$ cat config.mk
export PLATFORM = asap7
export DESIGN_NAME = matrix_stream_serializer
export DESIGN_NICKNAME = d
export VERILOG_FILES = /design/src/rtl/matrix_stream_serializer.sv
export SDC_FILE = /design/constraint.sdc
export NUM_CORES = 1
export LEC_CHECK = 0
export BUFFER_PORTS_ARGS = -buffer_cell BUFx2_ASAP7_75t_R
export CAP_MARGIN = 20
export CORE_MARGIN = 1
export CORE_UTILIZATION = 61
export CORNER = WC
export DETAILED_ROUTE_END_ITERATION = 7
export HOLD_SLACK_MARGIN = 6.0
export PLACE_DENSITY = 0.95
export SKIP_CTS_REPAIR_TIMING = 1
export SLEW_MARGIN = 10
export SYNTH_ARGS = -nofsm -noshare
export SYNTH_HDL_FRONTEND = slang
export SYNTH_SLANG_ARGS = --single-unit
$ cat constraint.sdc
# times in ps, capacitances in fF
create_clock -name clk -period 720 [get_ports clk]
set_input_delay 108 -clock clk [delete_from_list [all_inputs] [get_ports clk]]
set_output_delay 108 -clock clk [all_outputs]
set_load 1 [all_outputs]
$ cat src/rtl/matrix_stream_serializer.sv
// Serializes a packed ROWS x COLS matrix into beats of LANES elements over a valid/ready stream.
// Optional macro MATRIX_STREAM_SERIALIZER_COL_MAJOR_EN enables column-major traversal selected by in_order.
module matrix_stream_serializer #(
    parameter int BIT_WIDTH = 4,
    parameter int ROWS      = 8,
    parameter int COLS      = 8,
    parameter int LANES     = 1,
    localparam int ROW_W    = (ROWS > 1) ? $clog2(ROWS) : 1,
    localparam int COL_W    = (COLS > 1) ? $clog2(COLS) : 1
) (
    input  logic                          clk,
    input  logic                          rst_n,
    input  logic                          in_valid,
    output logic                          in_ready,
    input  logic [ROWS*COLS*BIT_WIDTH-1:0] in_data,
    input  logic                          in_order,
    output logic                          out_valid,
    input  logic                          out_ready,
    output logic [LANES*BIT_WIDTH-1:0]    out_data,
    output logic                          out_first,
    output logic                          out_last,
    output logic [ROW_W-1:0]              out_row,
    output logic [COL_W-1:0]              out_col
);

    localparam int MAT_W  = ROWS * COLS * BIT_WIDTH;
    localparam int IDX_W  = (MAT_W > 1) ? $clog2(MAT_W) : 1;
    localparam int BEATS  = (ROWS * COLS) / LANES;
    localparam int BEAT_W = (BEATS > 1) ? $clog2(BEATS) : 1;

    localparam logic [BEAT_W-1:0] LAST_BEAT = BEAT_W'(BEATS - 1);
    localparam logic [ROW_W-1:0]  ROW_MAX   = ROW_W'(ROWS - 1);
    localparam logic [COL_W-1:0]  COL_MAX   = COL_W'(COLS - 1);

    typedef enum logic {
        IDLE   = 1'b0,
        STREAM = 1'b1
    } state_t;

    state_t             state;
    state_t             state_nxt;
    logic [MAT_W-1:0]   mat;
    logic [ROW_W-1:0]   row;
    logic [COL_W-1:0]   col;
    logic [BEAT_W-1:0]  beat;
    logic [ROW_W-1:0]   row_step;
    logic [COL_W-1:0]   col_step;
    logic               accept;
    logic               fire;
    logic               last_beat;

`ifdef MATRIX_STREAM_SERIALIZER_COL_MAJOR_EN
    logic               col_major;
`else
    logic               unused_in_order;
    assign unused_in_order = in_order;
`endif

    // Handshake: a finishing matrix frees the input in the same cycle for zero-bubble chaining.
    assign out_valid = (state == STREAM);
    assign last_beat = (beat == LAST_BEAT);
    assign fire      = out_valid && out_ready;
    assign in_ready  = rst_n && ((state == IDLE) || (fire && last_beat));
    assign accept    = in_valid && in_ready;

    assign out_first = out_valid && (beat == '0);
    assign out_last  = out_valid && last_beat;
    assign out_row   = row;
    assign out_col   = col;

    // NOTE: sequential state uses non-blocking (<=) so every register samples pre-edge values.
    always_ff @(posedge clk) begin
        if (!rst_n) begin
            state <= IDLE;
        end else begin
            state <= state_nxt;
        end
    end

    // NOTE: every always_comb output gets a default first, so no path can infer a latch.
    always_comb begin
        state_nxt = state;
        case (state)
            IDLE: begin
                if (accept) begin
                    state_nxt = STREAM;
                end
            end
            STREAM: begin
                if (fire && last_beat && !accept) begin
                    state_nxt = IDLE;
                end
            end
            default: state_nxt = IDLE;
        endcase
    end

    // Next lane-0 coordinates; row-major is the default walk, column-major overrides it.
    always_comb begin
        row_step = row;
        col_step = col;
        if (int'(col) + LANES >= COLS) begin
            col_step = '0;
            row_step = (row == ROW_MAX) ? '0 : row + ROW_W'(1);
        end else begin
            col_step = col + COL_W'(LANES);
        end
`ifdef MATRIX_STREAM_SERIALIZER_COL_MAJOR_EN
        if (col_major) begin
            if (int'(row) + LANES >= ROWS) begin
                row_step = '0;
                col_step = (col == COL_MAX) ? '0 : col + COL_W'(1);
            end else begin
                row_step = row + ROW_W'(LANES);
                col_step = col;
            end
        end
`endif
    end

    // NOTE: the held matrix is cleared on reset so out_data reads 0 until a new matrix arrives.
    always_ff @(posedge clk) begin
        if (!rst_n) begin
            mat       <= '0;
            row       <= '0;
            col       <= '0;
            beat      <= '0;
`ifdef MATRIX_STREAM_SERIALIZER_COL_MAJOR_EN
            col_major <= 1'b0;
`endif
        end else if (accept) begin
            mat       <= in_data;
            row       <= '0;
            col       <= '0;
            beat      <= '0;
`ifdef MATRIX_STREAM_SERIALIZER_COL_MAJOR_EN
            col_major <= in_order;
`endif
        end else if (fire) begin
            row  <= row_step;
            col  <= col_step;
            beat <= last_beat ? '0 : beat + BEAT_W'(1);
        end
    end

    // Element (r,c) lives at flat index c*ROWS+r; lanes walk along the current traversal axis.
    always_comb begin : lane_mux
        int               elem;
        logic [IDX_W-1:0] lsb;
        out_data = '0;
        for (int l = 0; l < LANES; l++) begin
            elem = (int'(col) + l) * ROWS + int'(row);
`ifdef MATRIX_STREAM_SERIALIZER_COL_MAJOR_EN
            if (col_major) begin
                elem = int'(col) * ROWS + int'(row) + l;
            end
`endif
            lsb = IDX_W'(elem * BIT_WIDTH);
            out_data[l*BIT_WIDTH +: BIT_WIDTH] = mat[lsb +: BIT_WIDTH];
        end
    end

endmodule

==> results.md, run 1 <==
* Antenna-violating nets left at 0
* Stage delay of the slowest cell on the critical path at between 100 and 150 ps
* Most numerous cell types in the synthesized netlist: 281 x AO21x1, 276 x AND3x1, 269 x DFFHQNx1
* Area share of the largest cell type after synthesis at 0.414
* Endpoint arrival time on the critical path at 607 ps
* Portion of the post-synthesis area used by sequential elements at 0.414
* Startpoint of the lowest-slack register-to-register path: beat[3]
* # IOs at around 280
* Cell depth of the worst hold path at 2
* N_diodes at 0
* Root buffer cell: BUFx4
* Total count of max-transition violations in the final report at 0
* Number of warnings issued by yosys at 1
* Standby leakage power at about 3000 nW
* Share of final-layout standard cells stronger than drive strength 1 at 0.386
* Reg-to-reg slack, setup at 141 ps
* Site Rows at 64
* Cell breakdown of the critical path: BUFx12f > BUFx2 > INVx2 > AO21x1 > AOI221x1 > AO21x1 > OA33x2 > BUFx2
* Hold Startpoint: in_valid
* Max Fclk at about 1400 MHz
* H-tree lvl count at 2
* Instance count of the mapped netlist at 1,568
* Clock slew at the register clock pins of the worst setup and hold paths at 22 ps
* Number of global-route vias before repair at 13,700
* Dominant delay contributor by cell family on the critical path: compound AO/OA/AOI/OAI gates
* Post-Route Setup TNS at 0 ps
* Die area at between 300 and 400 um2
* Hold Crit Class: in -> reg
* Critical path startpoint: out_row[0]
* Mean Syn Cell Area at approximately 0.12 um2
* Layout net count at 2,298
* Total wirelength of the detailed-routed design at 5330 um
* Max-Slew Margin vs Limit at 0.183
* Worst path required time at ~600 ps
* Worst setup path class: reg -> out
* Pin count of the biggest net entering global routing at 115
* Post-route design area at ~230 um2
* Final number of setup-violating endpoints at 0
* Max Clock Skew at ~11 ps
* Placed standard-cell area at 202 um2
* 1st-iter DRT viols at a little under 700
* Final core utilization at 0.761
* Sum of overflow across all layers after global routing at 0
* Combined buffer and inverter count along the critical path at 4
* Detailed-routing wirelength on M2 at ~1500 um
* Maximum count of clock buffers along a single path at 3
* Most frequent cell after synthesis: AO21x1
* Slew at the pin closest to its max-slew limit at 261 ps
* Startpoint class of the critical path: flop
* Post-Syn Area at 189 um2
* Per-cell routed wire length at 2.43 um
* Pwr/cell area at roughly 3500 nW/um2
* Post-layout power at 810 uW
* Clock buffer count from CTS at 34
* Routed via count divided by cell count at about 7.7
* Proportion of register bits with asynchronous set or reset after synthesis at 0
* FF-to-FF End: mat[159]
* Post-synth top flop: DFFHQNx1
* Clock Latency Late Sink at 136 ps
* Worst-path cell with the longest stage delay: DFFHQNx3
* Max cap viols at 0
* Worst setup slack after layout at 5.44 ps
* Total routing resource utilization after global routing at 0.135
* Overall die height at 19.6 um
* Initial Utilization at 0.624
* Port bufs at 273
* Worst vdd ir at between 1 and 1.5 mV
* Worst reg-to-reg path cell count at 6
* Post-synth top area cell: DFFHQNx1
* Layout Area Growth over Synthesis at 21.8%
* Ranking of synthesized cells by area: DFFHQNx1 41%, AO21x1 13%, AND3x1 13%
* Standard cell core area at 303 um2
* CTS tree: done
* Worst slack at placement at 93.7 ps
* Placer's final routability congestion estimate at 0.579
* Tcrit/Tclk final at 0.992
* Critical Path Fanout Max at 17
* Status: finished clean
* Via count at approximately 17,000
* Worst min-delay path endpoint: out_valid
* Distinct cell type count of the synthesized netlist at 26
* DIE WIDTH at 19.6 um
* Global-route wire length before repair at 6770 um
* Detail Route M4 WL at 769 um
* Sum of M3 wire segment lengths after detailed routing at 2680 um
* Number of nets in the synthesized netlist at 1,829
* #FFs+latches synth at ~270
* TritonCTS sink count at between 200 and 300
* Remaining routing DRC violations at 0
* Hold Fails Final Rpt at 0
* Final HPWL from detailed placement at 3040 um
* First-pass iteration count of the detailed router at 4
* Min cycle time layout at 715 ps
* Critical path endpoint category: output port
-- worst max path at each step --
stage	depth (start not counted)	to
floorplan	7	out_data[0]
global placement	6	out_data[0]
detailed placement	6	out_data[0]
CTS	6	out_data[0]
global route	8	out_data[1]
finish	8	out_data[1]
-- layout by cell type, fill, tap and decap left out --
master	instances
BUFx4	5
INVx5	1
BUFx12f	3
XOR2x2	2
AND3x1	276
OAI21x1	3
INVx4	1
OA21x2	1
INVx6	1
BUFx3	3
NAND2x1	121
XNOR2x2	2
DFFHQNx3	1
AND2x2	20
INVx2	2
OA33x2	20
DFFHQNx1	267
DFFHQNx2	1
BUFx4f	9
OR4x1	3
OR3x2	1
NOR2x1	2
INVx1	264
BUFx2	553
OR2x2	3
AO21x1	281
BUFx8	31
BUFx6f	14
AOI221x1	8
AND4x1	10
OR3x1	31
OA31x2	1
BUFx5	2
BUFx10	6
OA211x2	112
INVx3	1
-- final cells by class --
class	instances	area, um2
inverters	267	11.8
flip-flops and latches	269	78.5
repair buffers	567	43.6
fillers	1143	72.6
multi-input cells	897	84.6
well taps	128	3.73
clock inverters	2	0.175
clock buffers	59	8.25
repair inverters	1	0.0875
-- kinds of logic (layout without fill, tap and decap cells) --
family,Yosys count,count (layout),synth area share
AND/OR/NAND/NOR,467,467,0.217
AO/OA/AOI/OAI,426,426,0.226
buffers and inverters,402,896,0.139
flip-flops,269,269,0.414
XOR/XNOR,4,4,0.00339
-- report_power, final --
group	switching, mW	internal [mW]	total [mW]
Combinational	0.0560	0.0697	0.128
Sequential	0.0124	0.379	0.392
Clock	0.127	0.163	0.290
Total	0.195	0.612	0.810
-- state kept, by name, summed over array words and instances (netlist names) --
signal,count
out_col,3
out_row,3
beat,6
mat,256
out_valid,1
-- metrics by stage --
stage | hold slack, ps | cells
3_5_place_dp | 105 | 1862
6_report | 17.4 | 2190
4_1_cts | -0.491 | 1923
5_1_grt | 8.14 | 2190
3_3_place_gp | 102 | 1862
2_1_floorplan | 98.9 | 1568
-- worst register-to-register path: cells and delay by family (launching register included) --
kind / cells / stage delay [ps]
flip-flops: 1 / 103
AND/OR/NAND/NOR: 3 / 263
AO/OA/AOI/OAI: 2 / 86
buffers and inverters: 1 / 112
-- layer usage --
metal / up-vias / GRT usage
M1: 6212 / -
M2: 8553 / 0.300
M3: 1704 / 0.266
M4: 322 / 0.0455
M5: 2 / 0.0490
M6: 0 / 0
M7: - / 0
Power figures use the tool's default switching activity.
==> run 2: changes to the inputs <==
SETUP_SLACK_MARGIN = 40.0   (was not set)
==> results.md, run 2 (same netlist as run 1, synthesis figures left out) <==
* First-pass iteration count of the detailed router at 4
* Total routing resource utilization after global routing at 0.135
* Worst setup path class: reg -> out
* Final core utilization at 0.765
* Slew at the pin closest to its max-slew limit at between 200 and 300 ps
* Port bufs at between 200 and 300
* Max Clock Skew at 9.93 ps
* Total count of max-transition violations in the final report at 0
* Max cap viols at 0
* Pin count of the biggest net entering global routing at around 120
* Clock slew at the register clock pins of the worst setup and hold paths at 22 ps
* Hold Fails Final Rpt at 0
* Routed via count divided by cell count at between 7 and 8
* Max-Slew Margin vs Limit at 0.126
* Tcrit/Tclk final at 0.990
* Status: finished clean
* Layout Area Growth over Synthesis at 22.5%
* Critical Path Fanout Max at 34
* Max Fclk at 1400 MHz
* Critical path startpoint: out_row[0]
* Hold Startpoint: in_valid
* Final number of setup-violating endpoints at 0
* RSZ-0062 raised after global routing: yes
* Via count at ~17,000
* # IOs at ~280
* Overall die height at 19.6 um
* Pwr/cell area at 3490 nW/um2
* Remaining routing DRC violations at 0
* Post-route design area at 232 um2
* Sum of overflow across all layers after global routing at 0
* Initial Utilization at 0.624
* Per-cell routed wire length at ~2.4 um
* 1st-iter DRT viols at 693
* Worst path required time at 612 ps
* Standby leakage power at 3060 nW
* Number of global-route vias before repair at 13,700
* Clock Latency Late Sink at roughly 140 ps
* Max FFs per register at roughly 260
* Maximum count of clock buffers along a single path at 3
* Share of final-layout standard cells stronger than drive strength 1 at 0.387
* Total wirelength of the detailed-routed design at 5320 um
* Critical path endpoint category: output port
* CTS tree: done
* Antenna-violating nets left at 0
* Most common cell after layout, fill and taps aside: BUFx2
* Worst vdd ir at 1.11 mV
* Final HPWL from detailed placement at around 3000 um
* Root buffer cell: BUFx4
* Clock buffer count from CTS at 34
* Die area at 385 um2
* Most frequent cells in the layout: 552 x BUFx2, 281 x AO21x1, 276 x AND3x1, 266 x DFFHQNx1, 264 x INVx1
* DIE WIDTH at 19.6 um
* Layout net count at between 2,000 and 2,500
* Site Rows at 64
* Largest registers: mat x256, beat x6
* Startpoint of the lowest-slack register-to-register path: beat[3]
* Standard cell core area at 303 um2
* TritonCTS sink count at 269
* Placed standard-cell area at 202 um2
* Min cycle time layout at 713 ps
* Startpoint class of the critical path: flop
* H-tree lvl count at 2
* Hold Crit Class: in -> reg
* Global-route wire length before repair at 6770 um
* Endpoint arrival time on the critical path at 605 ps
* Placer's final routability congestion estimate at 0.579
* N_diodes at 0
* Top reg by flops: mat
==> run 2: layer usage <==
layer  global-route usage  routed length [um]  up-vias
M5                 0.0490                 367        2
M3                  0.266                2660     1755
M4                 0.0455                 804      319
M7                      0                   0        -
M2                  0.300                1490     8526
M1                      -                   -     6214
M6                      0                   0        0
==> run 2: stage by stage <==
step	worst slack (ps)	hold slack [ps]	cells	TNS (ps)	power, mW
6_report	7.12	17.7	2191	0	0.810
5_1_grt	-8.59	8.14	2191	-18.9	0.826
4_1_cts	-51.6	-0.491	1923	-202	0.784
3_5_place_dp	93.7	105	1862	0	0.506
3_3_place_gp	98.2	102	1862	0	0.505
2_1_floorplan	198	98.9	1568	0	0.485
==> run 2: power by group <==
part	switching [mW]	internal (mW)	leakage [nW]	total, mW
clock	0.127	0.163	150	0.290
sequential	0.0123	0.379	732	0.392
combinational	0.0558	0.0697	2170	0.128
total	0.195	0.612	3060	0.810
==> run 2: layout make-up <==
type | instances | area, um2
sequential | 269 | 78.5
inverter | 267 | 11.8
timing repair inverter | 1 | 0.0875
tap | 128 | 3.73
clock inverter | 2 | 0.175
multi-input combinational | 897 | 84.6
clock buffer | 59 | 8.25
fill | 1132 | 71.3
timing repair buffer | 568 | 44.8
==> run 2: critical path: stages (launching register included) <==
cell and delay [ps]:
DFFHQNx3 123, BUFx12f 45, BUFx12f 37, OA211x2 60, OR3x1 51, AO21x1 41
OA33x2 57, BUFx2 37
==> run 2: final timing paths <==
kind | to | slack (ps) | cells after the start
hold / removal | out_valid | 18 | 2
hold reg to reg | beat[1] | 106 | 2
setup / recovery | out_data[1] | 7 | 7
setup reg to reg | mat[171] | 144 | 6
==> run 3: changes to the inputs <==
CORE_UTILIZATION = 62   (was 61)
CTS_BUF_LIST = BUFx4_ASAP7_75t_R BUFx8_ASAP7_75t_R   (was not set)
MAX_ROUTING_LAYER = M5   (was not set)
==> results.md, run 3 (same netlist as run 1, synthesis figures left out) <==
* Max Fclk at 1400 MHz
* Part of the power in combinational logic at 0.158
* Total routing resource utilization after global routing at 0.175
* Max FFs per register at 256
* Pin count of the biggest net entering global routing at 126
* Standby leakage power at 3010 nW
* Worst slack at placement at 105 ps
* Initial Utilization at 0.628
* # IOs at 275
* N_diodes at 0
* Critical path depth at 7
* Max Clock Skew at 9.39 ps
* Global-route wire length before repair at 6770 um
* Clock slew at the register clock pins of the worst setup and hold paths at 20 ps
* Placer's final routability congestion estimate at 0.640
* TritonCTS sink count at about 270
* Critical path endpoint category: output port
* Area of combinational cells with multiple inputs at about 85 um2
* Total count of max-transition violations in the final report at 0
* Final HPWL from detailed placement at 3020 um
* Cell breakdown of the critical path: BUFx12f > BUFx10 > OA211x2 > OA33x2 > AND3x1 > OA33x2 > BUFx2
* Worst setup path class: reg -> out
* Startpoint class of the critical path: flop
* Layout Area Growth over Synthesis at 21.8%
* Worst path required time at approximately 600 ps
* Port bufs at ~270
* Worst-path cell with the longest stage delay: DFFHQNx3
* Remaining routing DRC violations at 0
* First-pass iteration count of the detailed router at 4
* Via count at 16,500
* Worst setup slack after layout at 4.05 ps
* Pwr/cell area at 3490 nW/um2
* Worst vdd ir at between 1 and 1.5 mV
* Tcrit/Tclk final at 0.994
* Number of global-route vias before repair at 13,600
* Maximum count of clock buffers along a single path at 3
* Layout net count at ~2,300
* Relative contribution of sequential cells to total power at 0.488
* Top reg by flops: mat
* Max-Slew Margin vs Limit at 0.142
* Post-Place Cells at 1,859
* Most frequent cells in the layout: 536 x BUFx2, 281 x AO21x1, 275 x AND3x1, 266 x DFFHQNx1, 264 x INVx1
* Largest registers: mat x256, beat x6
* Clock Latency Late Sink at roughly 140 ps
* Standard cell core area at 301 um2
* Part of the power in the clock network at 0.354
* Per-cell routed wire length at 2.41 um
* Sum of overflow across all layers after global routing at 0
* 1st-iter DRT viols at 612
* Routed via count divided by cell count at 7.59
* Critical Path Fanout Max at 32
* Total wirelength of the detailed-routed design at 5260 um
* Clock buffer count from CTS at 34
* Stage delay of the slowest cell on the critical path at 124 ps
* Switching part of the total power at 0.237
* CTS tree: done
* Share of final-layout standard cells stronger than drive strength 1 at 0.384
* Endpoint arrival time on the critical path at about 610 ps
* Root buffer cell: BUFx4
* Antenna-violating nets left at 0
* Max cap viols at 0
* Overall die height at 19.5 um
* Final number of setup-violating endpoints at 0
* H-tree lvl count at 2
* Combined buffer and inverter count along the critical path at 3
* Site Rows at 64
* Filler-free cell count of the finished design at 2,180
* Hold Crit Class: in -> reg
* Slew at the pin closest to its max-slew limit at 275 ps
* Post-Route Setup TNS at 0 ps
* DIE WIDTH at between 15 and 20 um
* Most common cell after layout, fill and taps aside: BUFx2
* Dominant delay contributor by cell family on the critical path: compound AO/OA/AOI/OAI gates
* Cell depth of the worst hold path at 2
* Internal power consumption at 610 uW
* Die area at 379 um2
* RSZ-0062 raised after global routing: yes
* Hold Fails Final Rpt at 0
* Worst reg-to-reg path cell count at 6
* Psw at 191 uW
* Most frequent cell on the critical path: OA33x2
* Status: finished clean
* Min cycle time layout at 716 ps
* Fillcell total at 1,169
* Sequential cell area at 78.5 um2
[run 3: changes by cell type in the layout (fill, tap and decap cells not counted), moves of 2 or more]
cell,delta
BUFx2,-16
BUFx16f,+4
BUFx10,-2
BUFx8,+6
INVx2,+5
BUFx4f,-5
BUFx12f,-8
BUFx6f,-4
BUFx4,+10
[run 3: worst paths after layout]
kind / from / to / slack (ps)
setup / recovery: out_row[0] / out_data[1] / 4
hold / removal: in_valid / out_valid / 19
setup reg to reg: beat[3] / mat[55] / 162
hold reg to reg: beat[1] / beat[1] / 107
[run 3: routing by layer]
metal  part of all wire  track usage  wire (um)
M5                0.060       0.0442        317
M3                 0.50        0.266       2640
M4                 0.14       0.0363        746
M6                    0            -          0
M2                 0.30        0.312       1550
M7                    0            -          0
[run 3: final cells by class]
class	count	share of cell area
inverters	267	0.0509
well taps	128	0.0162
clock inverters	5	0.00133
multi-input cells	897	0.367
clock buffers	51	0.0339
flip-flops and latches	269	0.340
repair buffers	563	0.191
[run 3: power groups by stage]
| stage | combinational, mW | sequential, mW | clock (mW) |
|---|---|---|---|
| 2_1_floorplan | 0.0840 | 0.401 | 0 |
| 3_3_place_gp | 0.102 | 0.402 | 0 |
| 3_5_place_dp | 0.103 | 0.403 | 0 |
| 4_1_cts | 0.104 | 0.392 | 0.282 |
| 5_1_grt | 0.131 | 0.393 | 0.294 |
| 6_report | 0.127 | 0.393 | 0.285 |
[run 3: stage by stage]
stage | utilization | power [mW] | instance area, um2 | hold slack (ps)
after CTS | 0.694 | 0.778 | 209 | 0.836
after detailed placement | 0.667 | 0.506 | 201 | 106
after global placement | 0.667 | 0.504 | 201 | 103
after global routing | 0.765 | 0.818 | 231 | 12.8
final | 0.765 | 0.804 | 231 | 19.4
after floorplan | - | 0.485 | 189 | 98.9
